[src/rtl/lvds_align_ctrl.sv]
// Word-alignment controller: pulses bitslip until the deserialized word shows the training
// pattern for MATCH_CNT consecutive cycles. Define LVDS_ALIGN_RETRY_EN for automatic retry after FAIL.
module lvds_align_ctrl #(
   parameter int               WIDTH       = 8,
   parameter logic [WIDTH-1:0] PATTERN     = 8'hA5,
   parameter int               SETTLE      = 4,
   parameter int               MATCH_CNT   = 16,
   parameter int               RETRY_DELAY = 256
) (
   input  logic                   clk,
   input  logic                   reset,
   input  logic                   start,
   input  logic [WIDTH-1:0]       train_data,
   output logic                   bitslip,
   output logic                   busy,
   output logic                   locked,
   output logic                   fail,
   output logic [$clog2(WIDTH):0] slip_count
);
   localparam int SCW = $clog2(WIDTH) + 1;
   localparam int STW = $clog2(SETTLE + 1);
   localparam int MCW = $clog2(MATCH_CNT + 1);
   localparam logic [SCW-1:0] SLIP_LAST   = SCW'(WIDTH - 1);
   localparam logic [STW-1:0] SETTLE_DONE = STW'(SETTLE);
   localparam logic [MCW-1:0] MATCH_LAST  = MCW'(MATCH_CNT - 1);

   if (SETTLE < 1 || MATCH_CNT < 1 || RETRY_DELAY < 1) begin : g_param_check
      $error("lvds_align_ctrl: SETTLE, MATCH_CNT and RETRY_DELAY must all be at least 1");
   end

   typedef enum logic [2:0] {
      ST_IDLE, ST_SETTLE, ST_CHECK, ST_SLIP, ST_LOCKED, ST_FAIL
   } state_t;

   state_t           state_q;
   logic [STW-1:0]   settle_cnt_q;
   logic [MCW-1:0]   match_cnt_q;
   logic [SCW-1:0]   slip_cnt_q;
   logic             bitslip_q;
   logic             busy_q;
   logic             locked_q;
   logic             fail_q;
   logic             start_ok;
   logic             restart;

   // start is only honoured from a resting state; while busy it is dropped, not queued
   assign start_ok = start && (state_q == ST_IDLE || state_q == ST_LOCKED || state_q == ST_FAIL);

`ifdef LVDS_ALIGN_RETRY_EN
   localparam int RTW = $clog2(RETRY_DELAY + 1);
   localparam logic [RTW-1:0] RETRY_LAST = RTW'(RETRY_DELAY - 1);
   logic [RTW-1:0] retry_cnt_q;

   assign restart = start_ok || (state_q == ST_FAIL && retry_cnt_q == RETRY_LAST);

   always_ff @(posedge clk) begin
      if (reset || state_q != ST_FAIL) begin
         retry_cnt_q <= '0;
      end else begin
         retry_cnt_q <= retry_cnt_q + 1'b1;
      end
   end
`else
   assign restart = start_ok;
`endif

   always_ff @(posedge clk) begin
      if (reset) begin
         state_q      <= ST_IDLE;
         settle_cnt_q <= '0;
         match_cnt_q  <= '0;
         slip_cnt_q   <= '0;
         bitslip_q    <= 1'b0;
         busy_q       <= 1'b0;
         locked_q     <= 1'b0;
         fail_q       <= 1'b0;
      end else begin
         bitslip_q <= 1'b0;
         if (restart) begin
            state_q      <= ST_SETTLE;
            settle_cnt_q <= '0;
            match_cnt_q  <= '0;
            slip_cnt_q   <= '0;
            busy_q       <= 1'b1;
            locked_q     <= 1'b0;
            fail_q       <= 1'b0;
         end else begin
            case (state_q)
               ST_SETTLE: begin
                  if (settle_cnt_q == SETTLE_DONE) begin
                     state_q     <= ST_CHECK;
                     match_cnt_q <= '0;
                  end else begin
                     settle_cnt_q <= settle_cnt_q + 1'b1;
                  end
               end
               ST_CHECK: begin
                  if (train_data == PATTERN) begin
                     if (match_cnt_q == MATCH_LAST) begin
                        state_q  <= ST_LOCKED;
                        locked_q <= 1'b1;
                        busy_q   <= 1'b0;
                     end else begin
                        match_cnt_q <= match_cnt_q + 1'b1;
                     end
                  end else begin
                     match_cnt_q <= '0;
                     if (slip_cnt_q == SLIP_LAST) begin
                        state_q <= ST_FAIL;
                        fail_q  <= 1'b1;
                        busy_q  <= 1'b0;
                     end else begin
                        state_q    <= ST_SLIP;
                        bitslip_q  <= 1'b1;
                        slip_cnt_q <= slip_cnt_q + 1'b1;
                     end
                  end
               end
               ST_SLIP: begin
                  // the slip cycle itself is the first settling cycle of the new position
                  state_q      <= ST_SETTLE;
                  settle_cnt_q <= STW'(1);
               end
               ST_IDLE, ST_LOCKED, ST_FAIL: ;
               default: state_q <= ST_IDLE;
            endcase
         end
      end
   end

   assign bitslip    = bitslip_q;
   assign busy       = busy_q;
   assign locked     = locked_q;
   assign fail       = fail_q;
   assign slip_count = slip_cnt_q;

endmodule

[config.mk]
export PLATFORM = ihp-sg13g2
export DESIGN_NAME = lvds_align_ctrl
export DESIGN_NICKNAME = d
export VERILOG_FILES = /design/src/rtl/lvds_align_ctrl.sv
export SDC_FILE = /design/constraint.sdc
export NUM_CORES = 1
export LEC_CHECK = 0
export BUFFER_PORTS_ARGS = -buffer_cell sg13g2_buf_2
export CAP_MARGIN = 20
export CORE_AREA = 20 20 83 86
export CTS_CLUSTER_SIZE = 8
export DETAILED_ROUTE_END_ITERATION = 8
export DIE_AREA = 0 0 103 106
export PLACE_DENSITY = 0.79
export SLEW_MARGIN = 20
export SYNTH_ARGS = -nofsm -noshare
export SYNTH_HDL_FRONTEND = slang
export SYNTH_SLANG_ARGS = --single-unit
[constraint.sdc]
create_clock -name clk -period 1.6 [get_ports clk]
set_input_delay 0.08 -clock clk [delete_from_list [all_inputs] [get_ports clk]]
set_output_delay 0.08 -clock clk [all_outputs]
set_load 0.05 [all_outputs]
[ihp-sg13g2_excerpts/config.mk]
# Some lines of ihp-sg13g2/config.mk
# The design's config.mk overrides what is set with ?=.
export DONT_USE_CELLS += \
sg13g2_lgcp_1 \
sg13g2_sighold \
sg13g2_slgcp_1 \
sg13g2_dfrbp_2
export MIN_ROUTING_LAYER    ?= Metal2
export MAX_ROUTING_LAYER    ?= Metal5
[ihp-sg13g2_excerpts/tech.lef]
# Some lines of ihp-sg13g2/lef/sg13g2_tech.lef
LAYER Metal1
  TYPE ROUTING ;
  DIRECTION HORIZONTAL ;
  PITCH 0.42 ;
  WIDTH 0.16 ;
END Metal1
LAYER Metal2
  TYPE ROUTING ;
  DIRECTION VERTICAL ;
  PITCH 0.48 ;
  WIDTH 0.20 ;
END Metal2
LAYER Metal3
  TYPE ROUTING ;
  DIRECTION HORIZONTAL ;
  PITCH 0.42 ;
  WIDTH 0.20 ;
END Metal3
LAYER Metal4
  TYPE ROUTING ;
  DIRECTION VERTICAL ;
  PITCH 0.48 ;
  WIDTH 0.20 ;
END Metal4
LAYER Metal5
  TYPE ROUTING ;
  DIRECTION HORIZONTAL ;
  PITCH 0.42 ;
  WIDTH 0.20 ;
END Metal5
# Some lines of ihp-sg13g2/lef/sg13g2_stdcell.lef
SITE CoreSite
  CLASS CORE ;
  SIZE 0.48 BY 3.78 ;
END CoreSite
[ihp-sg13g2_excerpts/setRC.tcl]
# Some lines of ihp-sg13g2/setRC.tcl
# kohm/um and pF/um, for estimates until the routed wires are extracted.
set_layer_rc -layer Metal2 -resistance 2.53519E-03 -capacitance 1.69121E-04
set_layer_rc -layer Metal3 -resistance 1.54329E-03 -capacitance 1.82832E-04
set_layer_rc -layer Metal4 -resistance 6.31424E-04 -capacitance 1.66454E-04
set_layer_rc -layer Metal5 -resistance 6.84051E-04 -capacitance 8.57431E-05
set_wire_rc -signal -resistance 2.07259E-03 -capacitance 1.73072E-04
set_wire_rc -clock -resistance 2.48603E-03 -capacitance 1.44812E-04
[ihp-sg13g2_excerpts/cells.lib]
/* Parts of the Liberty data used for synthesis and timing (excerpt, values as in the source).
   Cells: for some kinds of gate, the type with the most total area after synthesis. It also covers
   part of the worst setup path after layout. Some of that path's arcs have their delay table, in
   full. Of an arc's conditions, only those that set its delay on the path are kept. The other
   tables are samples, cut to their first index points. Other cells, attributes and tables are
   omitted. */
/* ihp-sg13g2/lib/sg13g2_stdcell_typ_1p20V_25C.lib */
library (sg13g2_stdcell_typ_1p20V_25C) {
  delay_model : table_lookup;
  capacitive_load_unit (1,pf);
  leakage_power_unit : "1pW";
  time_unit : "1ns";
  voltage_unit : "1V";
  nom_temperature : 25;
  nom_voltage : 1.2;
  operating_conditions (sg13g2_stdcell_typ_1p20V_25C) {
    process : 1;
    temperature : 25;
    voltage : 1.2;
  }
  lu_table_template (TIMING_DELAY_7x7ds1) {
    variable_1 : input_net_transition;
    variable_2 : total_output_net_capacitance;
  }
  power_lut_template (passive_POWER_7x1ds1) {
    variable_1 : input_transition_time;
  }
  cell (sg13g2_a21oi_1) {
    area : 9.072;
    cell_leakage_power : 114.477;
    pin (Y) {
      direction : "output";
      function : "!((A1*A2)+B1)";
      max_capacitance : 0.3;
    }
    pin (A1) {
      direction : "input";
      capacitance : 0.00301392;
    }
    pin (A2) {
      direction : "input";
      capacitance : 0.00304949;
    }
    pin (B1) {
      direction : "input";
      capacitance : 0.00287829;
    }
  }
  cell (sg13g2_a221oi_1) {
    area : 14.5152;
    pin (Y) {
      direction : "output";
      function : "!((A1*A2)+(B1*B2)+C1)";
      max_capacitance : 0.3;
      timing () {
        related_pin : "B1";
        timing_sense : negative_unate;
        timing_type : combinational;
        when : "(A1 * !A2 * B2 * !C1)";
        cell_rise (TIMING_DELAY_7x7ds1) {
          index_1 ("0.0186, 0.0966, 0.174, 0.3294, 0.6408, 1.263, 2.5074");
          index_2 ("0.001, 0.0234, 0.039, 0.0648, 0.108, 0.18, 0.3");
          values ( \
            "0.0954356, 0.296232, 0.433787, 0.660945, 1.04095, 1.67418, 2.72955", \
            "0.122105, 0.32595, 0.464102, 0.691878, 1.0722, 1.70558, 2.76193", \
            "0.141586, 0.351917, 0.490416, 0.718543, 1.0994, 1.73289, 2.78956", \
            "0.169938, 0.40228, 0.54362, 0.772564, 1.15366, 1.78748, 2.84372", \
            "0.207464, 0.48954, 0.64349, 0.881386, 1.26593, 1.90095, 2.95675", \
            "0.254606, 0.618826, 0.801697, 1.06937, 1.4767, 2.12261, 3.17955", \
            "0.323366, 0.80188, 1.03714, 1.36095, 1.83484, 2.5348, 3.6255" \
          );
        }
      }
    }
    pin (A1) {
      direction : "input";
      capacitance : 0.00296655;
    }
    pin (A2) {
      direction : "input";
      capacitance : 0.00300247;
    }
    pin (B1) {
      direction : "input";
      capacitance : 0.00292453;
    }
    pin (B2) {
      direction : "input";
      capacitance : 0.00302059;
    }
    pin (C1) {
      direction : "input";
      capacitance : 0.0028559;
    }
  }
  cell (sg13g2_dfrbpq_1) {
    area : 48.9888;
    cell_leakage_power : 510.516;
    pin (Q) {
      direction : "output";
      function : "IQ";
      max_capacitance : 0.3;
      timing () {
        related_pin : "CLK";
        timing_sense : non_unate;
        timing_type : rising_edge;
        cell_rise (TIMING_DELAY_7x7ds1) {
          index_1 ("0.0186, 0.0966, 0.174, 0.3294, 0.6408, 1.263, 2.5074");
          index_2 ("0.001, 0.0234, 0.039, 0.0648, 0.108, 0.18, 0.3");
          values ( \
            "0.156312, 0.221556, 0.264872, 0.336742, 0.456284, 0.655461, 0.98727", \
            "0.193883, 0.259702, 0.303134, 0.374646, 0.494267, 0.693571, 1.02603", \
            "0.219552, 0.28525, 0.328671, 0.400172, 0.519756, 0.718981, 1.05283", \
            "0.258003, 0.323679, 0.367198, 0.438686, 0.558207, 0.75734, 1.0894", \
            "0.313349, 0.378983, 0.422406, 0.494019, 0.613563, 0.812697, 1.14462", \
            "0.389671, 0.455303, 0.498808, 0.570266, 0.689911, 0.889149, 1.22102", \
            "0.492522, 0.55849, 0.601935, 0.673454, 0.793027, 0.992345, 1.32417" \
          );
        }
      }
    }
    pin (CLK) {
      direction : "input";
      capacitance : 0.00276968;
      internal_power () {
        rise_power (passive_POWER_7x1ds1) {
          index_1 ("0.0186, 0.0966, 0.174");
          values ( \
            "0.0110468, 0.0106605, 0.0106869" \
          );
        }
      }
    }
    pin (D) {
      direction : "input";
      capacitance : 0.00141962;
    }
    pin (RESET_B) {
      direction : "input";
      capacitance : 0.00508666;
    }
    ff (IQ,IQN) {
      clear : "RESET_B'";
      clocked_on : "CLK";
      next_state : "D";
    }
  }
  cell (sg13g2_nor2_1) {
    area : 7.2576;
    cell_leakage_power : 82.9235;
    pin (Y) {
      direction : "output";
      function : "!(A+B)";
      max_capacitance : 0.3;
    }
    pin (A) {
      direction : "input";
      capacitance : 0.00304068;
    }
    pin (B) {
      direction : "input";
      capacitance : 0.00291906;
    }
  }
}
The excerpt's cells in the synthesized netlist
Cells by type: dfrbpq_1 (count 19, area 930.8 um2); a21oi_1 (count 12, area 108.9 um2); nor2_1 (count 15, area 108.9 um2); a221oi_1 (count 3, area 43.5 um2); types not in the excerpt (26) (count 65, area 684.0 um2); total (count 114, area 1876.1 um2).

Slew, load and delay along the final worst setup path
Extracted parasitics: loads include the wires, and delays are computed at the effective capacitance, not at the whole load.

Kind: register to register. Clock arrival at the launching flip-flop: 0.1925 ns.

Arc by arc: dfrbpq_1 (pins CLK->Q, transitions rise->rise, input wire delay 0.0000 ns, slew at the input 0.0610 ns, load 0.0213 pF, arc delay 0.2361 ns, output arrival 0.4286 ns); nand2b_1 (pins B->Y, transitions rise->fall, input wire delay 0.0002 ns, slew at the input 0.0938 ns, load 0.0155 pF, arc delay 0.1289 ns, output arrival 0.5578 ns); buf_1 (pins A->X, transitions fall->fall, input wire delay 0.0002 ns, slew at the input 0.1053 ns, load 0.0279 pF, arc delay 0.1545 ns, output arrival 0.7125 ns); or4_1 (pins C->X, transitions fall->fall, input wire delay 0.0002 ns, slew at the input 0.0928 ns, load 0.0161 pF, arc delay 0.2492 ns, output arrival 0.9619 ns); nand2_2 (pins B->Y, transitions fall->rise, input wire delay 0.0002 ns, slew at the input 0.0850 ns, load 0.0115 pF, arc delay 0.0639 ns, output arrival 1.0261 ns); nand4_1 (pins D->Y, transitions rise->fall, input wire delay 0.0001 ns, slew at the input 0.0535 ns, load 0.0041 pF, arc delay 0.1195 ns, output arrival 1.1456 ns); a221oi_1 (pins B1->Y, transitions fall->rise, input wire delay 0.0000 ns, slew at the input 0.0907 ns, load 0.0020 pF, arc delay 0.1291 ns, output arrival 1.2748 ns).

Arrival time: 1.2748 ns. Data required time: 1.6549 ns. Path slack: 0.3802 ns.

==> metrics.md <==
| Metric | Value |
|---|---|
| Tapcells | `0` |
| Ranking of synthesized cells by area | `dfrbpq_1, nor2_1, a21oi_1` |
| Transition time of the tightest slew-check pin | `0.230 ns` |
| Via count of the first global-routing pass | `882` |
| Layout-stage area growth over the synthesis result | `15.1%` |
| CTS tree | `done` |
| Per-instance average area after synthesis | `16.5 um^2` |
| # port buffers | `18` |
| Post-Place Worst Slack | `0.415 ns` |
| Via total after detailed routing | `869` |
| Fmax | `820 MHz` |
| Number of antenna violations at the first check in global routing | `0` |
| CP max stage delay | `0.25 ns` |
| Portion of the post-synthesis area used by sequential elements | `0.496` |
| Most frequent cell after synthesis | `dfrbpq_1` |
| Flop and latch count out of synthesis | `19` |
| Number of nets at the end of the flow | `166` |
| Max-cap check violation count | `0` |
| Remaining global-route overflow | `0` |
| Synth warnings | `1` |
| Pins over their fanout limit | `0` |
| First-pass GRT wire length | `5110 um` |
| Die X | `103 um` |
| Non-filler instance count after layout | `154` |
| Placed wire-length estimate | `2470 um` |
| LEAKAGE | `108 nW` |
| IR Drop Worst-Case VDD | `2300 uV` |
| Clock-pin slew on the worst setup and hold paths | `0.06 ns` |
| # fillers | `216` |
| Data arrival time of the critical path | `1.27 ns` |
| Ranking of synthesized cells by instance count | `dfrbpq_1, nor2_1, a21oi_1` |
| Total iterations of the first detailed-routing run | `4` |
| Ordered list of cells on the worst path | `nand2b_1 > buf_1 > or4_1 > nand2_2 > nand4_1 > a221oi_1` |
| Reg2Reg Depth | `6` |
| Total track usage | `0.0439` |
| CP delay by family, top | `simple AND/OR/NAND/NOR gates` |
| Crit path capture type | `flop` |
| Final Cycle Share | `0.762` |
| Type of the setup path with the least slack | `flop to flop` |
| Die Footprint | `10900 um^2` |
| Post-CTS setup repair buffer count | `0` |
| Count of endpoints failing hold in the final timing report | `0` |
| Total DRC errors in the routed layout | `0` |
| Cts repair resizes | `0` |
| Top cell type by total area after synthesis | `dfrbpq_1` |
| Starting density of the core | `0.497` |
| Number of failing setup endpoints in the final timing report | `0` |
| Remaining number of nets flagged by the antenna check after routing | `0` |
| Register area | `931 um^2` |
| WP data required | `1.65 ns` |
| DP Cell Count | `148` |
| FF-to-FF Start | `state_q[0]` |
| Power consumption | `0.857 mW` |
| Power per cell area | `397 nW/um^2` |
| CP Launch Type | `flop` |
| Number of placed I/O pins | `19` |
| Number of hold buffers added after cts | `0` |
| Root buffer selected by CTS | `buf_2` |
| Path type of the worst min-delay path | `primary input to flop` |
| Cell area after synthesis | `1880 um^2` |
| Hold-critical path depth | `3` |
| Status | `complete, no violations` |
| Dominant register cell in the synthesized netlist | `dfrbpq_1` |
| Total clock buffers created by CTS | `5` |
| Largest net degree at the start of global routing | `9` |
| Post-detailed-route via-to-cell ratio | `5.64` |
| Top cell type's share of synthesized area | `0.496` |
| Origin of the worst min-delay path | `reset` |
| Worst-Skew Late Latency | `0.19 ns` |
| Number of gates on the worst path with buffers counted | `6` |
| H-Tree Level Count | `2` |
| Smallest setup slack after layout | `0.380 ns` |
| Min Tclk post-route | `1.22 ns` |
| Post-route worst hold slack | `0.104 ns` |
| Final weighted congestion of routability-driven global placement | `0.493` |
| Relative slew margins | `0.908` |
| Iter 0 DRT Violations | `79` |
| Antenna Cells | `0` |
| Unique cell type count in the Yosys netlist | `30` |
| Routed wire length | `3090 um` |
| Startpoint of the worst setup timing path | `state_q[0]` |
| Critical Path Slowest Stage Cell | `or4_1` |
| Bufs and invs on worst path | `1` |
| Sink count of the clock tree | `19` |
| Area used by multi-input combinational logic | `816 um^2` |
| Maximum count of clock buffers along a single path | `2` |
| Count of standard-cell rows | `16` |
| Total Neg Setup Slack | `0 ns` |
| Detail-routed net length per standard cell | `20.1 um` |
| RSZ-0062 raised after global routing | `no` |
| Crit path max fanout | `7` |
| Core area | `3770 um^2` |
| Layout Skew | `0.00749 ns` |
| Vertical die dimension | `106 um` |
| Cells after synthesis | `114` |
| Share of layout cells above drive strength 1 | `0.188` |
| Pins Over Slew Limit | `0` |
==> cells in the final DEF (no fill, tap or decap), types with 2 or more instances in the layout <==
cell	instances
buf_2	23
dfrbpq_1	19
tiehi	19
nor2_1	15
a21oi_1	12
inv_1	8
o21ai_1	8
nand2_1	6
nand2b_1	5
nor3_1	4
a21o_1	4
or2_1	3
nand3_1	3
nand4_1	3
a221oi_1	3
buf_1	3
nor4_2	2
and2_1	2
and4_1	2
==> metal layers <==
layer | GRT usage | vias to the layer above | wire [um] | part of all wire
Metal2 | 0.120 | 374 | 1720 | 0.56
Metal3 | 0.0645 | 25 | 1290 | 0.42
Metal4 | 0 | 0 | 79 | 0.026
Metal5 | 0 | - | 0 | 0
Metal1 | - | 470 | - | -
==> cell families (layout without fill, tap and decap cells) <==
family	count (synthesis)	after routing	share of synthesized area
compound gates	28	28	0.153
other cells	1	19	0.00387
simple gates	52	52	0.264
buf+inv	12	34	0.0648
mux	1	1	0.0106
flops	19	19	0.496
xor+xnor	1	1	0.00774
==> registers in the layout (all words and copies together) (netlist names) <==
register	count
busy	1
state_q	3
settle_cnt_q	3
fail	1
bitslip	1
match_cnt_q	5
locked	1
slip_count	4
==> per-stage QoR <==
step	util	instance area (um^2)
2_1_floorplan	-	2010
3_3_place_gp	0.559	2110
3_5_place_dp	0.559	2110
4_1_cts	0.572	2160
5_1_grt	0.572	2160
6_report	0.572	2160
==> power by group <==
part,total [mW],internal (mW),switching [mW]
Combinational,0.0411,0.0145,0.0266
Sequential,0.648,0.644,0.00342
Clock,0.168,0.0641,0.104
Total,0.857,0.723,0.134
==> worst register-to-register path, stage by stage, from the launching register on <==
cell and delay (ns):
dfrbpq_1 0.24, nand2b_1 0.13, buf_1 0.15, or4_1 0.25, nand2_2 0.06, nand4_1 0.12, a221oi_1 0.13
==> area by class of cell <==
| type | instances | area share |
|---|---|---|
| flip-flops and latches | 19 | 0.431 |
| repair buffers | 21 | 0.0857 |
| multi-input cells | 82 | 0.378 |
| clock buffers | 5 | 0.0210 |
| clock inverters | 1 | 0.00252 |
| tie cells | 19 | 0.0639 |
| inverters | 7 | 0.0176 |
==> worst paths after layout <==
kind / to / slack, ns
hold reg to reg: match_cnt_q[4] / 0.29
setup / recovery: match_cnt_q[3] / 0.38
setup reg to reg: match_cnt_q[3] / 0.38
hold / removal: busy / 0.10
No activity file was read; power rests on OpenSTA's default activity.
